===== config.mk =====
export PLATFORM = asap7
export DESIGN_NAME = bp_cache_dma_to_axi4_burst
export DESIGN_NICKNAME = d
export VERILOG_FILES = /design/src/rtl/bp_axi4_burst_pkg.sv /design/src/rtl/bp_axi4_burst_watchdog.sv /design/src/rtl/bp_cache_dma_to_axi4_burst.sv
export SDC_FILE = /design/constraint.sdc
export NUM_CORES = 1
export LEC_CHECK = 0
export BUFFER_PORTS_ARGS = -buffer_cell BUFx2_ASAP7_75t_R
export CAP_MARGIN = 0
export CORE_MARGIN = 2.5
export CORE_UTILIZATION = 39
export CORNER = WC
export DETAILED_ROUTE_END_ITERATION = 7
export PLACE_DENSITY = 0.83
export RECOVER_POWER = 50
export SLEW_MARGIN = 20
export SYNTH_ARGS = -nofsm -noshare
export SYNTH_HDL_FRONTEND = slang
export SYNTH_SLANG_ARGS = --single-unit
export TNS_END_PERCENT = 1

===== constraint.sdc =====
# times in ps, capacitances in fF
create_clock -name clk_i -period 557 [get_ports clk_i]
set_input_delay 55.7 -clock clk_i [delete_from_list [all_inputs] [get_ports clk_i]]
set_output_delay 55.7 -clock clk_i [all_outputs]
set_load 0.5 [all_outputs]

===== src/rtl/bp_axi4_burst_pkg.sv =====
// bp_axi4_burst_pkg: shared state, packet and AXI encodings for the DMA-to-AXI4 burst bridge
`define BP_AXI4_DMA_PKT_S(addr_width_mp) struct packed { logic write_not_read; logic [addr_width_mp-1:0] addr; }

package bp_axi4_burst_pkg;
  typedef enum logic [2:0] {e_idle, e_rd_addr, e_rd_data, e_wr, e_wr_resp} state_e;
  localparam logic [1:0] e_axi_burst_incr = 2'b01;
  typedef enum logic [1:0] {
    e_axi_resp_okay = 2'b00,
    e_axi_resp_exokay = 2'b01,
    e_axi_resp_slverr = 2'b10,
    e_axi_resp_decerr = 2'b11
  } axi_resp_e;
  function automatic logic resp_is_err(input logic [1:0] resp);
    return resp == e_axi_resp_slverr || resp == e_axi_resp_decerr;
  endfunction
endpackage


===== src/rtl/bp_axi4_burst_watchdog.sv =====
// bp_axi4_burst_watchdog: saturating stall counter that pulses expire once when timeout_p is reached
module bp_axi4_burst_watchdog #(
  parameter int timeout_p = 4096
) (
  input  logic clk,
  input  logic reset_n,
  input  logic clear,
  input  logic en,
  output logic expire
);
  localparam int w_lp = timeout_p == 0 ? 1 : $clog2(timeout_p + 1);
  localparam logic [w_lp-1:0] lim_lp = w_lp'(timeout_p);
  logic [w_lp-1:0] cnt_r;
  always_ff @(posedge clk or negedge reset_n)
    if (!reset_n) cnt_r <= '0;
    else cnt_r <= clear ? '0 : (en && cnt_r != lim_lp) ? cnt_r + 1'b1 : cnt_r;
  // saturating at the limit keeps the pulse single while the stall persists
  assign expire = timeout_p != 0 && en && !clear && cnt_r == lim_lp - 1'b1;
endmodule


===== src/rtl/bp_cache_dma_to_axi4_burst.sv =====
// bp_cache_dma_to_axi4_burst: turns one cache-block DMA packet into one AXI4 INCR burst
module bp_cache_dma_to_axi4_burst
  import bp_axi4_burst_pkg::*;
#(
  parameter int daddr_width_p = 32,
  parameter int axi_addr_width_p = 28,
  parameter int axi_data_width_p = 64,
  parameter int block_width_p = 512,
  parameter int timeout_p = 4096
) (
  input  logic                          clk_i,
  input  logic                          reset_n_i,
  input  logic [daddr_width_p:0]        dma_pkt_i,
  input  logic                          dma_pkt_v_i,
  output logic                          dma_pkt_yumi_o,
  output logic [axi_data_width_p-1:0]   dma_data_o,
  output logic                          dma_data_v_o,
  input  logic                          dma_data_ready_and_i,
  input  logic [axi_data_width_p-1:0]   dma_data_i,
  input  logic                          dma_data_v_i,
  output logic                          dma_data_yumi_o,
  output logic [axi_addr_width_p-1:0]   m_axi_awaddr_o,
  output logic [7:0]                    m_axi_awlen_o,
  output logic [2:0]                    m_axi_awsize_o,
  output logic [1:0]                    m_axi_awburst_o,
  output logic                          m_axi_awvalid_o,
  input  logic                          m_axi_awready_i,
  output logic [axi_data_width_p-1:0]   m_axi_wdata_o,
  output logic [axi_data_width_p/8-1:0] m_axi_wstrb_o,
  output logic                          m_axi_wlast_o,
  output logic                          m_axi_wvalid_o,
  input  logic                          m_axi_wready_i,
  input  logic [1:0]                    m_axi_bresp_i,
  input  logic                          m_axi_bvalid_i,
  output logic                          m_axi_bready_o,
  output logic [axi_addr_width_p-1:0]   m_axi_araddr_o,
  output logic [7:0]                    m_axi_arlen_o,
  output logic [2:0]                    m_axi_arsize_o,
  output logic [1:0]                    m_axi_arburst_o,
  output logic                          m_axi_arvalid_o,
  input  logic                          m_axi_arready_i,
  input  logic [axi_data_width_p-1:0]   m_axi_rdata_i,
  input  logic [1:0]                    m_axi_rresp_i,
  input  logic                          m_axi_rlast_i,
  input  logic                          m_axi_rvalid_i,
  output logic                          m_axi_rready_o,
  output logic                          rd_error_o,
  output logic                          wr_error_o,
  output logic                          busy_o
);
  localparam int n_lp = block_width_p / axi_data_width_p;
  localparam int cnt_w_lp = $clog2(n_lp + 1);
  localparam logic [cnt_w_lp-1:0] last_lp = cnt_w_lp'(n_lp - 1);
  typedef `BP_AXI4_DMA_PKT_S(daddr_width_p) dma_pkt_s;
  dma_pkt_s pkt;
  state_e state_r, state_n;
  logic [axi_addr_width_p-1:0] addr_r;
  logic [cnt_w_lp-1:0] beat_cnt_r;
  logic wnr_r, aw_done_r, w_done_r;
  logic ar_hs, aw_hs, w_hs, r_hs, b_hs, last_beat, wr_done, expire;
  logic unused;
  assign pkt = dma_pkt_i;
  // DMA address bits above the AXI window are dropped
  assign unused = ^pkt.addr;
  assign m_axi_awaddr_o = addr_r;
  assign m_axi_araddr_o = addr_r;
  assign m_axi_awlen_o = 8'(n_lp - 1);
  assign m_axi_arlen_o = 8'(n_lp - 1);
  assign m_axi_awsize_o = 3'($clog2(axi_data_width_p / 8));
  assign m_axi_arsize_o = 3'($clog2(axi_data_width_p / 8));
  assign m_axi_awburst_o = e_axi_burst_incr;
  assign m_axi_arburst_o = e_axi_burst_incr;
  assign m_axi_wstrb_o = '1;
  assign m_axi_wdata_o = dma_data_i;
  assign dma_data_o = m_axi_rdata_i;
  assign ar_hs = m_axi_arvalid_o && m_axi_arready_i;
  assign aw_hs = m_axi_awvalid_o && m_axi_awready_i;
  assign w_hs = m_axi_wvalid_o && m_axi_wready_i;
  assign r_hs = dma_data_v_o && m_axi_rready_o;
  assign b_hs = m_axi_bready_o && m_axi_bvalid_i;
  assign last_beat = beat_cnt_r == last_lp;
  // AW and the final W beat may finish in either order or together
  assign wr_done = (aw_done_r || aw_hs) && (w_done_r || (w_hs && last_beat));

  always_ff @(posedge clk_i or negedge reset_n_i)
    if (!reset_n_i) state_r <= e_idle;
    else state_r <= state_n;

  always_comb begin
    state_n = state_r;
    case (state_r)
      e_idle:    state_n = dma_pkt_v_i ? (pkt.write_not_read ? e_wr : e_rd_addr) : e_idle;
      e_rd_addr: state_n = m_axi_arready_i ? e_rd_data : e_rd_addr;
      e_rd_data: state_n = (r_hs && last_beat) ? e_idle : e_rd_data;
      e_wr:      state_n = wr_done ? e_wr_resp : e_wr;
      e_wr_resp: state_n = m_axi_bvalid_i ? e_idle : e_wr_resp;
      default:   state_n = e_idle;
    endcase
  end

  always_comb begin
    dma_pkt_yumi_o = reset_n_i && state_r == e_idle && dma_pkt_v_i;
    m_axi_arvalid_o = state_r == e_rd_addr;
    m_axi_rready_o = state_r == e_rd_data && dma_data_ready_and_i;
    dma_data_v_o = state_r == e_rd_data && m_axi_rvalid_i;
    m_axi_awvalid_o = state_r == e_wr && !aw_done_r;
    m_axi_wvalid_o = state_r == e_wr && dma_data_v_i && !w_done_r;
    m_axi_wlast_o = state_r == e_wr && last_beat;
    dma_data_yumi_o = m_axi_wvalid_o && m_axi_wready_i;
    m_axi_bready_o = state_r == e_wr_resp;
    busy_o = state_r != e_idle;
  end

  always_ff @(posedge clk_i or negedge reset_n_i)
    if (!reset_n_i) begin
      addr_r <= '0;
      wnr_r <= 1'b0;
      beat_cnt_r <= '0;
      aw_done_r <= 1'b0;
      w_done_r <= 1'b0;
      rd_error_o <= 1'b0;
      wr_error_o <= 1'b0;
    end else begin
      if (dma_pkt_yumi_o) begin
        addr_r <= pkt.addr[axi_addr_width_p-1:0];
        wnr_r <= pkt.write_not_read;
      end
      beat_cnt_r <= dma_pkt_yumi_o ? '0 : (r_hs || w_hs) ? beat_cnt_r + 1'b1 : beat_cnt_r;
      aw_done_r <= dma_pkt_yumi_o ? 1'b0 : aw_done_r || aw_hs;
      w_done_r <= dma_pkt_yumi_o ? 1'b0 : w_done_r || (w_hs && last_beat);
      rd_error_o <= rd_error_o || (r_hs && ((m_axi_rlast_i != last_beat) || resp_is_err(m_axi_rresp_i)))
                    || (expire && !wnr_r);
      wr_error_o <= wr_error_o || (b_hs && resp_is_err(m_axi_bresp_i)) || (expire && wnr_r);
    end

  bp_axi4_burst_watchdog #(.timeout_p(timeout_p)) watchdog (
    .clk(clk_i),
    .reset_n(reset_n_i),
    .clear(ar_hs || r_hs || aw_hs || w_hs || b_hs || !busy_o),
    .en(busy_o),
    .expire(expire)
  );
endmodule


===== asap7_excerpts/config.mk =====
# Excerpt of asap7/config.mk
# A value set with ?= is a default, which the design's own settings replace.
export DONT_USE_CELLS          = *x1p*_ASAP7* *xp*_ASAP7*
export DONT_USE_CELLS          += SDF* ICG*
export IO_PLACER_H             ?= M4
export IO_PLACER_V             ?= M5
export PLACE_DENSITY ?= 0.60
export MIN_ROUTING_LAYER       ?= M2
export MIN_CLK_ROUTING_LAYER   ?= M4
export MAX_ROUTING_LAYER       ?= M7

===== asap7_excerpts/tech.lef =====
# Excerpt of asap7/lef/asap7_tech_1x_201209.lef
LAYER M2
  TYPE ROUTING ;
  DIRECTION HORIZONTAL ;
  WIDTH 0.018 ;
  PITCH 0.045 0.036 ;
END M2
LAYER M3
  TYPE ROUTING ;
  DIRECTION VERTICAL ;
  PITCH 0.036 ;
  WIDTH 0.018 ;
END M3
LAYER M4
  TYPE ROUTING ;
  DIRECTION HORIZONTAL ;
  PITCH 0.048 ;
  WIDTH 0.024 ;
END M4
LAYER M5
  TYPE ROUTING ;
  DIRECTION VERTICAL ;
  PITCH 0.048 ;
  WIDTH 0.024 ;
END M5
LAYER M6
  TYPE ROUTING ;
  DIRECTION HORIZONTAL ;
  PITCH 0.064 ;
  WIDTH 0.032 ;
END M6
LAYER M7
  TYPE ROUTING ;
  DIRECTION VERTICAL ;
  PITCH 0.064 ;
  WIDTH 0.032 ;
  TYPE ROUTING ;
  DIRECTION VERTICAL ;
END M7
# Excerpt of asap7/lef/asap7sc7p5t_28_R_1x_220121a.lef
SITE asap7sc7p5t
  CLASS CORE ;
  SIZE 0.054 BY 0.270 ;
END asap7sc7p5t

===== asap7_excerpts/setRC.tcl =====
# Excerpt of asap7/setRC.tcl
# kohm/um and fF/um, for estimates until the routed wires are extracted.
set_layer_rc -layer M2 -resistance 4.62311E-02 -capacitance 1.84542E-01
set_layer_rc -layer M3 -resistance 3.63251E-02 -capacitance 1.53955E-01
set_layer_rc -layer M4 -resistance 2.03083E-02 -capacitance 1.89434E-01
set_layer_rc -layer M5 -resistance 1.93005E-02 -capacitance 1.71593E-01
set_layer_rc -layer M6 -resistance 1.18619E-02 -capacitance 1.76146E-01
set_layer_rc -layer M7 -resistance 1.25311E-02 -capacitance 1.47030E-01
set_wire_rc -signal -resistance 3.23151E-02 -capacitance 1.73323E-01
set_wire_rc -clock -resistance 5.13971E-02 -capacitance 1.44549E-01

===== asap7_excerpts/cells.lib =====
/* Parts of the Liberty data used for synthesis and timing (excerpt, values as in the source).
   Cells: for some kinds of gate, the type with the most total area after synthesis (run 1). It also
   covers part of the worst setup path after layout (run 1). Some of that path's arcs have their
   delay table, with only the index points near the path's slews and loads. Further tables are
   examples, with their first few index points only. All files have the units and conditions of the
   first. Other cells, attributes and tables are omitted. */
/* asap7/lib/NLDM/asap7sc7p5t_INVBUF_RVT_SS_nldm_220122.lib.gz */
library (asap7sc7p5t_INVBUF_RVT_SS_nldm_211120) {
  delay_model : table_lookup;
  capacitive_load_unit (1,ff);
  leakage_power_unit : "1pW";
  time_unit : "1ps";
  voltage_unit : "1V";
  nom_temperature : 100;
  nom_voltage : 0.63;
  operating_conditions (PVT_0P63V_100C) {
    process : 1;
    temperature : 100;
    voltage : 0.63;
  }
  lu_table_template (delay_template_7x7_x1) {
    variable_1 : input_net_transition;
    variable_2 : total_output_net_capacitance;
  }
  cell (BUFx2_ASAP7_75t_R) {
    area : 0.0729;
    leakage_power () {
      value : 1885.9;
    }
    pin (Y) {
      direction : output;
      function : "A";
      max_capacitance : 92.16;
      timing () {
        related_pin : "A";
        timing_sense : positive_unate;
        timing_type : combinational;
        cell_rise (delay_template_7x7_x1) {
          index_1 ("20, 40, 80, 160");
          index_2 ("1.44, 2.88, 5.76");
          values ( \
            "29.897, 35.1704, 44.8399", \
            "36.702, 41.9959, 51.6744", \
            "46.8935, 52.3365, 62.1418", \
            "60.9308, 66.7068, 76.5867" \
          );
        }
      }
    }
    pin (A) {
      direction : input;
      capacitance : 0.5065;
    }
  }
  cell (INVx2_ASAP7_75t_R) {
    area : 0.05832;
    pin (Y) {
      direction : output;
      function : "!A";
      max_capacitance : 92.16;
      timing () {
        related_pin : "A";
        timing_sense : negative_unate;
        timing_type : combinational;
        cell_rise (delay_template_7x7_x1) {
          index_1 ("20, 40, 80, 160");
          index_2 ("1.44, 2.88, 5.76");
          values ( \
            "14.43, 19.3887, 28.6687", \
            "19.1038, 26.0429, 36.1645", \
            "25.2373, 34.8508, 49.1032", \
            "33.0349, 46.119, 65.9546" \
          );
        }
        cell_fall (delay_template_7x7_x1) {
          index_1 ("80, 160");
          index_2 ("2.88, 5.76");
          values ( \
            "31.2309, 43.3065", \
            "42.288, 59.2652" \
          );
        }
      }
    }
    pin (A) {
      direction : input;
      capacitance : 1.10936;
    }
  }
}
/* asap7/lib/NLDM/asap7sc7p5t_SEQ_RVT_SS_nldm_220123.lib */
library (asap7sc7p5t_SEQ_RVT_SS_nldm_220123) {
  lu_table_template (delay_template_7x7) {
    variable_1 : input_net_transition;
    variable_2 : total_output_net_capacitance;
  }
  power_lut_template (passive_power_template_7x1) {
    variable_1 : input_transition_time;
  }
  cell (DFFASRHQNx1_ASAP7_75t_R) {
    area : 0.37908;
    leakage_power () {
      value : 4004.39;
    }
    pin (QN) {
      direction : output;
      function : "IQN";
      max_capacitance : 46.08;
      timing () {
        related_pin : "CLK";
        timing_sense : non_unate;
        timing_type : rising_edge;
        cell_rise (delay_template_7x7) {
          index_1 ("20, 40, 80");
          index_2 ("1.44, 2.88, 5.76");
          values ( \
            "89.1247, 102.605, 124.919", \
            "96.0466, 109.524, 131.846", \
            "106.946, 120.426, 142.748" \
          );
        }
      }
    }
    pin (CLK) {
      direction : input;
      capacitance : 0.433982;
      internal_power () {
        when : "(!D * !RESETN * !SETN * !QN)";
        rise_power (passive_power_template_7x1) {
          index_1 ("5, 10, 20");
          values ( \
            "0.212268, 0.210696, 0.208206" \
          );
        }
      }
    }
    pin (D) {
      direction : input;
      capacitance : 0.527811;
    }
    pin (RESETN) {
      direction : input;
      capacitance : 0.704025;
    }
    pin (SETN) {
      direction : input;
      capacitance : 1.02641;
    }
    ff (IQN,IQNN) {
      clear : "!SETN";
      clocked_on : "CLK";
      next_state : "!D";
      preset : "!RESETN";
    }
  }
}
/* asap7/lib/NLDM/asap7sc7p5t_SIMPLE_RVT_SS_nldm_211120.lib.gz */
library (asap7sc7p5t_SIMPLE_RVT_SS_nldm_211120) {
  lu_table_template (delay_template_7x7_x1) {
    variable_1 : input_net_transition;
    variable_2 : total_output_net_capacitance;
  }
  cell (AND3x1_ASAP7_75t_R) {
    area : 0.08748;
    leakage_power () {
      value : 1507.8;
    }
    pin (Y) {
      direction : output;
      function : "(A * B * C)";
      max_capacitance : 46.08;
    }
    pin (A) {
      direction : input;
      capacitance : 0.548668;
    }
    pin (B) {
      direction : input;
      capacitance : 0.511133;
    }
    pin (C) {
      direction : input;
      capacitance : 0.510343;
    }
  }
  cell (OR5x1_ASAP7_75t_R) {
    area : 0.11664;
    pin (Y) {
      direction : output;
      function : "(A) + (B) + (C) + (D) + (E)";
      max_capacitance : 46.08;
      timing () {
        related_pin : "D";
        timing_sense : positive_unate;
        timing_type : combinational;
        cell_fall (delay_template_7x7_x1) {
          index_1 ("10, 20, 40");
          index_2 ("1.44, 2.88, 5.76, 11.52");
          values ( \
            "77.7571, 88.9359, 107.023, 137.926", \
            "79.7066, 90.896, 108.955, 139.894", \
            "82.9926, 94.1743, 112.245, 143.154" \
          );
        }
      }
    }
    pin (A) {
      direction : input;
      capacitance : 0.483058;
    }
    pin (B) {
      direction : input;
      capacitance : 0.434739;
    }
    pin (C) {
      direction : input;
      capacitance : 0.433194;
    }
    pin (D) {
      direction : input;
      capacitance : 0.434474;
    }
    pin (E) {
      direction : input;
      capacitance : 0.47167;
    }
  }
}

Word level (Yosys, flattened, before mapping)
Index checks and enable logic that the tools add are counted.
Widths: inputs -> output; s select.
Word-level totals
  register bits after elaboration: 53
  output and inout bits: 230
  word-level logic and storage cells: 83
Cells by class
  add/subtract/negate cells: 2
  equality and inequality tests: 12
  muxes and demuxes: 13
  reductions and logical operators: 47
Operators with widths (number)
  $mux 13: 2
  $logic_and 1x1->1: 23
  $logic_or 1x1->1: 15
  $pmux 3 s5: 1
  $add 13x1->13 const B: 1
  $eq 13x12->1 const B: 1
  $ne 13x13->1 const B: 1
  $eq 2x2->1 const B: 4
  $mux 2: 4
  $mux 4: 2
  $eq 3x2->1 const B: 2
  $mux 3: 2
  $logic_not 1->1: 5
  $add 4x1->4 const B: 1
  $eq 4x3->1 const B: 1
  $reduce_bool 2->1: 2
  $eq 3x1->1 const B: 1
  $eq 3x3->1 const B: 1
  $logic_not 3->1: 1
  $reduce_bool 3->1: 1
  $mux 1: 2
  $ne 1x1->1: 1

Depth between registers and ports, before layout
Gate-level depths: netlist (run 1).
  depth after elaboration: 13
  mapped depth: 6
  depth with buffers taken out: 5

Hierarchy
Synthesis (run 1) repeated with hierarchy kept, for this count alone.
Second synthesis, totals
  cell total of the unflattened synthesis: 474
  area total of the unflattened synthesis: 54.150 µm²
By module, submodules not included
  bp_cache_dma_to_axi4_burst: instances 1, cells an instance 404, area each 43.303 µm², sequential area each 15.163 µm²
  bp_axi4_burst_watchdog: instances 1, cells an instance 70, area each 10.848 µm², sequential area each 4.928 µm²

Worst setup path before layout (run 1)
No wires, ideal clock.
  kind: register to register
  start: register watchdog.cnt_r[0]
  end: register watchdog.cnt_r[10]
  setup time: 32.4 ps
  arrival time: 380.9 ps
  slack: 143.6 ps
  stages on the path, launching flop included: 7
  path buffers: 2
  period minus slack after synthesis: 413.4 ps
  path through: DFFASRHQNx1 OR5x1 BUFx6f OR4x1 NAND2x1 OA211x2 BUFx6f
On the way
  word-level cells in the longest chain between the ends: 3
  elaborated cells between the ends (all ways): 6
  those cells by class: add/sub (1); eq/ne (1); mux (2); reduce/logical (2)
Ends and longest elaborated chain
  start: declaration: line bp_axi4_burst_watchdog.sv:13  | logic [w_lp-1:0] cnt_r;
  start signal: assignment: line bp_axi4_burst_watchdog.sv:16  | else cnt_r <= clear ? '0 : (en && cnt_r != lim_lp) ? cnt_r + 1'b1 : cnt_r;
  $add 13x1->13 / $ne 13x13->1 (equally long branches): line bp_axi4_burst_watchdog.sv:16
  $mux 13 / $logic_and 1x1->1 (equally long branches): line bp_axi4_burst_watchdog.sv:16
  $mux 13 / $reduce_bool 2->1 (equally long branches)
Parallel ways exist; a longest one is shown, timed or not. The select of a mux whose other input is x is not followed.
A chain may end at the register's enable or synchronous reset.

Worst setup path in the final report (run 1)
  start: register state_r[2]
  end: output port dma_data_yumi_o
On the way
  word-level cells in the longest chain between the ends: 4
Ends and longest elaborated chain
  start: declaration: line bp_cache_dma_to_axi4_burst.sv:56  | state_e state_r, state_n;
  start signal: assignment: line bp_cache_dma_to_axi4_burst.sv:86  | if (!reset_n_i) state_r <= e_idle;
  start signal: assignment: line bp_cache_dma_to_axi4_burst.sv:87  | else state_r <= state_n;
  $eq 3x2->1: line bp_cache_dma_to_axi4_burst.sv:107  | m_axi_wvalid_o = state_r == e_wr && dma_data_v_i && !w_done_r;
  $logic_and 1x1->1 (2 in a row): line bp_cache_dma_to_axi4_burst.sv:107
  $logic_and 1x1->1: line bp_cache_dma_to_axi4_burst.sv:109  | dma_data_yumi_o = m_axi_wvalid_o && m_axi_wready_i;
  end: declaration: line bp_cache_dma_to_axi4_burst.sv:21  | output logic dma_data_yumi_o,
Every way passes these cells.

Use of the excerpt's cells after synthesis (run 1)
Instances and area
  DFFASRHQNx1: number 53, area 20.091 µm²
  BUFx2: number 202, area 14.726 µm²
  AND3x1: number 42, area 3.674 µm²
  OR5x1: number 5, area 0.583 µm²
  INVx2: number 3, area 0.175 µm²
  other types (30): number 165, area 14.055 µm²
  total: number 470, area 53.304 µm²

Worst setup path after layout (run 1), arc by arc
With extracted wires. A load is pins plus wire; the timer also models wire resistance, so a delay can differ from the table's value at that load.
Launch
  kind: register to output
  clock arrival at the launching flip-flop: 84.2 ps
Arc by arc
  DFFASRHQNx1: timing arc CLK -> QN, transitions rise -> rise, input wire delay 0.0 ps, input transition 41.4 ps, fanout 8, load capacitance 5.62 fF, cell delay 130.5 ps
  INVx2: timing arc A -> Y, transitions rise -> fall, input wire delay 1.5 ps, input transition 101.9 ps, fanout 5, load capacitance 3.09 fF, cell delay 35.2 ps
  OR5x1: timing arc D -> Y, transitions fall -> fall, input wire delay 0.1 ps, input transition 39.0 ps, fanout 6, load capacitance 5.22 fF, cell delay 108.4 ps
  INVx2: timing arc A -> Y, transitions fall -> rise, input wire delay 0.4 ps, input transition 75.1 ps, fanout 6, load capacitance 4.15 fF, cell delay 39.7 ps
  BUFx2: timing arc A -> Y, transitions rise -> rise, input wire delay 0.3 ps, input transition 50.1 ps, fanout 1, load capacitance 0.76 fF, cell delay 36.7 ps
At the end point
  arrival time: 437.0 ps
  data required time: 501.3 ps
  slack: 64.3 ps

==> flow_summary.ini, run 1 <==
[sta]
timing.final.crit_share_pct = 88.45
drv_slew = 81
tightestPinTransition_ps = 478.1
timing.max_slew.rel_slack_pct = -49.42
fin_ws_ps = 64.32
layout_min_cycle_time_ps = 492.7
rsz0062_at_grt = false
hold_viol = 0
setup_violations = 0
setup_tns_ps = 0
finalClockSkew_ps = 5.626
fmax_mhz = 2030

[setup_path]
required_ps = 501
crit_chain = INVx2 -> OR5x1 -> INVx2 -> BUFx2
critPathMostFrequentCell = INVx2
timing.rr.start = state_r[2]
startpoint_type = flip-flop
cpPeakStageDelay_ps = 131
r2r_cells = 4
cp_slowest_cell = DFFASRHQNx1
worstPathMaxFanout = 8
crit_path_end_kind = output port
worst-r2r-setup-slack_ps = 126
cp.arrival_ps = 437
path_buf_inv = 3
cp_top_family = flip-flops
reg2reg_to = watchdog.cnt_r[9]
critPathKind = reg -> out

[place]
placed_cells = 544
port_buffers = 109
gp_congestion = 0.5452
pre_cts_ws_ps = 135.3
dp_hpwl_mm = 1.016

[synth]
yosysSeqAreaShare_pct = 37.69
avgSynthCellArea_um2 = 0.1134
async_flop_share_pct = 100.0
ys.flop_type = DFFASRHQNx1
synth_cells = 470
synth_area_leaders = DFFASRHQNx1, BUFx2, AND3x1
synthDistinctLibCells = 35
synth_seq_cells = 53
yosysWarnings = 1
synth_top_area_share_pct = 37.69
synth_top_cell_by_area = DFFASRHQNx1
mappedNetlistArea_um2 = 53.30

[cts]
cts_tree = built
cts_sinks = 53
cts_root_buffer = BUFx4
numCtsBuffers = 5
insertion_delay_ps = 84
clockBufferDepth = 2
cts_resized = 0
clk_pin_slew_worst_paths_ps = 42
cts.htree.levels = 2

[global_route]
grtUsageTotal_pct = 5.092
grt_max_degree = 81
grt_pass1_wl_mm = 1.837
grt_pass1_vias = 3261
overflow = 0

[die]
die_w_um = 16.69
die_area_um2 = 278.6
num_rows = 42
fp.dieH_um = 16.69
core_um2 = 131.7
initial_core_util_pct = 40.49
num_io_pins = 406

[routing]
wl_m4_um = 211
vias_per_cell = 6.460
drt_iter0_markers = 49
antenna_left = 0
wl_m2_um = 359
vias = 3579
wl_mm = 1.229
drt-wirelength-per-cell_um = 2.218
drc = 0
drt_first_pass_iters = 4
dr_wl_m3_um = 471

[cells_and_area]
area_growth_pct = 0.05553
fillers = 654
fin_nets = 645
fin_cells = 554
antenna_cells = 0
final_util_pct = 40.51
drive_gt1_share_pct = 34.04

[hold_path]
holdPathStages = 3
hp-class = in -> reg
min_to = m_axi_araddr_o[4]
worstHoldStart = dma_pkt_i[4]

[pwr]
leakage_nw = 507.7
peakVddDrop_uv = 2106
p_total_uw = 353.0
p_per_area_nw_per_um2 = 6619

[outcome]
status = finished, violations left
violations = slew limit

[flow_run]
max_cap_viol_count = 0
## registers in the layout, indices dropped and copies added (netlist names)
name and cells:
wnr_r 1, w_done_r 1, wr_error_o 1, rd_error_o 1
aw_done_r 1, watchdog.cnt_r 13, beat_cnt_r 4, state_r 3
m_axi_araddr_o 28
## logic make-up after synthesis
group | count (synthesis) | synth area share (%)
other cells | 2 | 0.1641
xor+xnor | 3 | 0.9300
simple gates | 103 | 17.89
compound gates | 58 | 10.97
buf+inv | 251 | 32.36
flops | 53 | 37.69
## area by class of cell
cell class / instances / area, um2 / share of cell area [%]
Clock buffer: 7 / 0.7582 / 1.422
Clock inverter: 1 / 0.07290 / 0.1367
Inverter: 44 / 1.968 / 3.691
Multi-Input combinational cell: 164 / 15.88 / 29.77
Sequential cell: 53 / 20.09 / 37.67
Tap cell: 84 / 2.449 / 4.593
Tie cell: 87 / 3.805 / 7.135
Timing Repair Buffer: 114 / 8.311 / 15.58
## synthesized netlist by cell type (2+ instances only)
| cell | count |
|---|---|
| AND2x2 | 10 |
| AND3x1 | 42 |
| AND4x1 | 3 |
| AND5x1 | 2 |
| AO21x1 | 36 |
| BUFx2 | 202 |
| BUFx3 | 3 |
| BUFx6f | 2 |
| DFFASRHQNx1 | 53 |
| INVx1 | 41 |
| INVx2 | 3 |
| NAND2x1 | 13 |
| NOR2x1 | 8 |
| OA211x2 | 4 |
| OA21x2 | 6 |
| OAI21x1 | 6 |
| OR2x2 | 5 |
| OR3x1 | 6 |
| OR4x1 | 3 |
| OR4x2 | 2 |
| OR5x1 | 5 |
| XOR2x2 | 2 |
## power breakdown
| group | leakage (nW) | internal (mW) | switching [mW] |
|---|---|---|---|
| Clock | 13.6 | 0.0194 | 0.0264 |
| Sequential | 114 | 0.120 | 0.0176 |
| Combinational | 380 | 0.0899 | 0.0796 |
| Total | 508 | 0.229 | 0.124 |
## through the flow
step	instance area [um2]	hold slack, ps
3_5_place_dp	52.42	97.05
3_3_place_gp	52.42	96.26
6_report	53.33	13.00
5_1_grt	53.33	7.063
2_1_floorplan	57.02	27.45
4_1_cts	53.32	3.291
## worst max path at each step
stage / from / to / slack, ps / cells past startpoint
final: state_r[2] / dma_data_yumi_o / 64 / 4
after global routing: state_r[2] / dma_data_yumi_o / 47 / 4
after CTS: state_r[2] / dma_data_yumi_o / 66 / 4
after detailed placement: state_r[2] / watchdog.cnt_r[9] / 135 / 4
after global placement: state_r[2] / watchdog.cnt_r[9] / 137 / 4
after floorplan: watchdog.cnt_r[0] / watchdog.cnt_r[10] / 144 / 6
## worst reg2reg max path, stage by stage, from the launching register on
cell and delay, ps:
DFFASRHQNx1 135, INVx2 38, OR5x1 71, AND4x2 104
AND3x2 58
## placed cells by master (no fill, tap or decap), types with 2 or more instances in the layout
cell type / synthesis / layout
AND2x2: 10 / 10
INVx1: 41 / 41
OAI21x1: 6 / 6
OA21x2: 6 / 6
NOR2x1: 8 / 8
OA211x2: 4 / 4
DFFASRHQNx1: 53 / 53
TIEHIx1: 1 / 73
INVx2: 3 / 3
AO21x1: 36 / 36
OR5x1: 5 / 5
XOR2x2: 2 / 2
AND4x1: 3 / 3
OR3x1: 6 / 6
BUFx2: 202 / 115
OR2x2: 5 / 5
NAND2x1: 13 / 13
OR4x2: 2 / 2
TIELOx1: 1 / 14
AND3x1: 42 / 42
AND5x1: 2 / 2
BUFx4: 0 / 5
OR4x1: 3 / 3
## what timing repair did
action                    in CTS  in global routing
setup buffers                  0                  0
hold endpoints to repair       1                  1
hold buffers                   1                  1
## layer usage
layer | share of wire (%) | global-route usage [%] | up-vias
M1 | - | - | 1222
M2 | 29 | 9.221 | 1716
M3 | 38 | 8.410 | 305
M4 | 17 | 3.583 | 280
M5 | 13 | 3.702 | 56
M6 | 1.8 | 1.017 | 0
M7 | 0 | 0 | -
Power figures use the tool's default switching activity.
==> inputs of run 2 (changes only) <==
Settings changed: SLEW_MARGIN 20 to 30.
Clock period 557 ps to 470 ps, I/O delays scaled along.
==> flow_summary.ini, run 2 (same netlist as run 1, synthesis figures left out) <==
[sta]
drv_slew = 81
layout_min_cycle_time_ps = 457.6
setup_violations = 0
timing.final.crit_share_pct = 97.37
finalClockSkew_ps = 6.810
fmax_mhz = 2185
tightestPinTransition_ps = 478.5
setup_tns_ps = 0
fin_ws_ps = 12.37
timing.max_slew.rel_slack_pct = -49.53
hold_viol = 0

[die]
num_rows = 42
fp.dieH_um = 16.69
num_io_pins = 406
initial_core_util_pct = 40.49
core_um2 = 131.7
die_w_um = 16.69
die_area_um2 = 278.6

[setup_path]
path_buf_inv = 2
crit_path_end_kind = output port
critPathMostFrequentCell = AND3x1
cp_slowest_cell = DFFASRHQNx1
cpPeakStageDelay_ps = 132
worstPathMaxFanout = 8
startpoint_type = flip-flop
crit_chain = INVx1 -> AND3x1 -> AND3x1 -> BUFx2
required_ps = 423
critPathKind = reg -> out
cp.arrival_ps = 411
cp_top_family = flip-flops
worst-r2r-setup-slack_ps = 39
reg2reg_to = m_axi_araddr_o[1]
r2r_cells = 5
timing.rr.start = state_r[2]

[cells_and_area]
largest_register_ffs = 28
fillers = 631
antenna_cells = 0
drive_gt1_share_pct = 35.15
final_util_pct = 41.11
stdcell_area_um2 = 54.12
mostFrequentLayoutCells = BUFx2, TIEHIx1, DFFASRHQNx1
area_growth_pct = 1.533
final_common_cell = BUFx2
fin_cells = 562
fin_nets = 653

[pwr]
seq_power_share_pct = 37.3
p_per_area_nw_per_um2 = 7932
peakVddDrop_uv = 2492
leakage_nw = 523.3
comb_power_share_pct = 48.3
p_sw_share_pct = 34.40
clkPwrFrac_pct = 14.5
switchingPower_uw = 147.7
internal_power_uw = 281.1

[place]
pre_cts_ws_ps = 48.62
dp_hpwl_mm = 1.012
dpl_cell_area_um2 = 52.60
placed_cells = 546
port_buffers = 109
gp_congestion = 0.5326

[global_route]
grt_max_degree = 81
overflow = 0
grt_pass1_vias = 3273
grt_pass1_wl_mm = 1.833
grtUsageTotal_pct = 5.053

[cts]
clockBufferDepth = 2
cts_tree = built
cts_root_buffer = BUFx4
clk_pin_slew_worst_paths_ps = 44
insertion_delay_ps = 85
cts.htree.levels = 2
numCtsBuffers = 5
cts_sinks = 53

[routing]
wl_mm = 1.242
dr_wl_m3_um = 474
drt_first_pass_iters = 3
drt-wirelength-per-cell_um = 2.210
drc = 0
vias = 3543
wl_m4_um = 206
antenna_left = 0
vias_per_cell = 6.304
wl_m2_um = 366
drt_iter0_markers = 43

[flow_run]
max_cap_viol_count = 0

[outcome]
status = finished, violations left
violations = slew limit

[hold_path]
worstHoldStart = dma_pkt_i[8]
hp-class = in -> reg
holdPathStages = 3
min_to = m_axi_araddr_o[8]
-- run 2: stage by stage --
| step | total power [mW] | hold slack [ps] |
|---|---|---|
| finish | 0.4293 | 4.791 |
| global route | 0.4523 | 0.7355 |
| CTS | 0.4340 | 0.8499 |
| detailed placement | 0.3712 | 87.04 |
| global placement | 0.3678 | 87.25 |
| floorplan | 0.3236 | 18.75 |
-- run 2: layout make-up --
cell class              instances  area (um2)  area share, %
flip-flops and latches         53       20.09          37.12
multi-input cells             164       15.88          29.34
repair buffers                122       8.908          16.46
tie cells                      87       3.805          7.031
well taps                      84       2.449          4.526
inverters                      44       1.983          3.664
clock buffers                   7      0.9185          1.697
clock inverters                 1     0.08748         0.1616
-- run 2: metal layers --
metal  GRT usage, %  share of wire, %  vias up
M4            3.430                17      262
M5            3.802                14       62
M6            1.017               1.9        0
M2            9.346                29     1698
M1                -                 -     1237
M3            8.176                38      284
M7                0                 0        -
-- run 2: what timing repair did --
action	in CTS	in global routing
hold buffers	2	1
setup endpoints to repair	1	2
pin swaps	0	1
hold endpoints to repair	2	6
setup buffers	2	3
resized for setup	0	1
gates cloned	0	0
-- run 2: how the worst max path moves through the flow --
stage	depth (start not counted)	slack (ps)	endpoint	start
4_1_cts	3	11	dma_data_yumi_o	state_r[1]
5_1_grt	4	-4	m_axi_wvalid_o	state_r[0]
3_3_place_gp	4	56	watchdog.cnt_r[9]	state_r[2]
3_5_place_dp	4	49	watchdog.cnt_r[9]	state_r[2]
6_report	4	12	m_axi_wvalid_o	state_r[0]
2_1_floorplan	6	57	watchdog.cnt_r[10]	watchdog.cnt_r[0]
-- run 2: power groups by stage --
stage	Clock, mW	Combinational [mW]	Sequential (mW)
final	0.0621	0.207	0.160
after global routing	0.0664	0.224	0.162
after detailed placement	0	0.208	0.164
after floorplan	0	0.161	0.162
after global placement	0	0.205	0.163
after CTS	0.0643	0.209	0.161
-- run 2: worst min-delay path, cell delays in order --
cell	delay (ps)
BUFx2	23
AND3x1	22
AO21x1	26
==> inputs of run 3 (changes only) <==
Settings changed: MAX_ROUTING_LAYER from default to M5.
==> flow_summary.ini, run 3 (same netlist as run 1, synthesis figures left out) <==
[sta]
layout_min_cycle_time_ps = 455.3
hold_viol = 0
fmax_mhz = 2196
holdWs_ps = 6.300
finalClockSkew_ps = 6.145
rsz0062_at_grt = false
timing.max_slew.rel_slack_pct = -49.61
setup_violations = 0
tightestPinTransition_ps = 478.7
setup_tns_ps = 0
drv_slew = 81
fin_ws_ps = 14.71
timing.final.crit_share_pct = 96.87

[pwr]
leakage_nw = 515.6
p_total_uw = 416.8
peakVddDrop_uv = 2107
p_per_area_nw_per_um2 = 7731

[routing]
vias_per_cell = 6.346
wl_m2_um = 381
drc = 0
vias = 3573
wl_mm = 1.272
drt-wirelength-per-cell_um = 2.259
antenna_left = 0
highest_layer = M5
drt_iter0_markers = 54
wl_m4_um = 226
drt_first_pass_iters = 3
dr_wl_m3_um = 513

[cells_and_area]
regArea_um2 = 20.09
fin_cells = 563
stdcell_area_um2 = 53.92
mostFrequentLayoutCells = BUFx2, TIEHIx1, DFFASRHQNx1
final_util_pct = 40.95
fillers = 629
largest_register_ffs = 28
area_growth_pct = 1.150
final_common_cell = BUFx2
antenna_cells = 0
fin_nets = 654
multiInputGateArea_um2 = 15.88
drive_gt1_share_pct = 35.49

[setup_path]
cp.arrival_ps = 408
required_ps = 423
cpPeakStageDelay_ps = 134
path_buf_inv = 2
critPathKind = reg -> out
crit_path_end_kind = output port
worstPathMaxFanout = 9
timing.rr.start = state_r[2]
cp_top_family = flip-flops
startpoint = state_r[1]
cp_slowest_cell = DFFASRHQNx1
startpoint_type = flip-flop
worst-r2r-setup-slack_ps = 39
crit_chain = OR5x1 -> INVx2 -> BUFx2

[die]
die_w_um = 16.69
die_area_um2 = 278.6
num_io_pins = 406
initial_core_util_pct = 40.49
fp.dieH_um = 16.69
num_rows = 42
core_um2 = 131.7

[place]
dp_hpwl_mm = 1.029
dpl_cell_area_um2 = 52.60
port_buffers = 109
pre_cts_ws_ps = 47.06
gp_congestion = 0.5759
placed_cells = 546

[cts]
numCtsBuffers = 5
cts.htree.levels = 2
clockBufferDepth = 2
insertion_delay_ps = 84
cts_root_buffer = BUFx4
cts_tree = built
cts_sinks = 53
clk_pin_slew_worst_paths_ps = 42

[global_route]
grt_pass1_vias = 3235
grt_pass1_wl_mm = 1.834
grtUsageTotal_pct = 6.669
overflow = 0
grt_max_degree = 81

[flow_run]
max_cap_viol_count = 0

[hold_path]
worstHoldStart = dma_pkt_i[8]
hp-class = in -> reg

[outcome]
status = finished, violations left
violations = slew limit
[run 3: changes by cell type in the layout (fill, tap and decap cells not counted), sizes merged]
cell,change
BUF,+2
INV,-1
[run 3: final timing paths]
kind,to,cells after the start
min in group asynchronous,beat_cnt_r[3],2
min,m_axi_araddr_o[8],3
max,dma_data_yumi_o,3
max reg2reg,m_axi_araddr_o[1],5
max in group asynchronous,m_axi_araddr_o[3],2
min reg2reg,aw_done_r,1
[run 3: area by class of cell]
type	instances	share of cell area [%]
multi-input cells	164	29.45
well taps	84	4.543
tie cells	87	7.058
flip-flops and latches	53	37.26
clock buffers	8	1.352
inverters	44	3.678
repair buffers	123	16.66
[run 3: layer usage]
layer  global-route usage [%]  vias to the layer above
M1                          -                     1239
M2                      9.458                     1716
M3                      8.941                      291
M4                      4.071                      327
M5                      3.056                        0
M6                          -                        0
M7                          -                        -
[run 3: worst min-delay path, cell delays in order]
cell	delay [ps]
BUFx2	23
AND3x1	22
AO21x1	26
[run 3: repair_timing]
item	in CTS	in global routing
endpoints found under the hold margin	2	6
setup endpoints to repair	1	2
setup buffers	1	0
resized for setup	0	1
pin swaps	0	1
hold buffers	2	6
[run 3: power breakdown]
part / internal, mW / switching, mW
clock network: 0.0199 / 0.0301
registers: 0.142 / 0.0195
logic: 0.108 / 0.0968
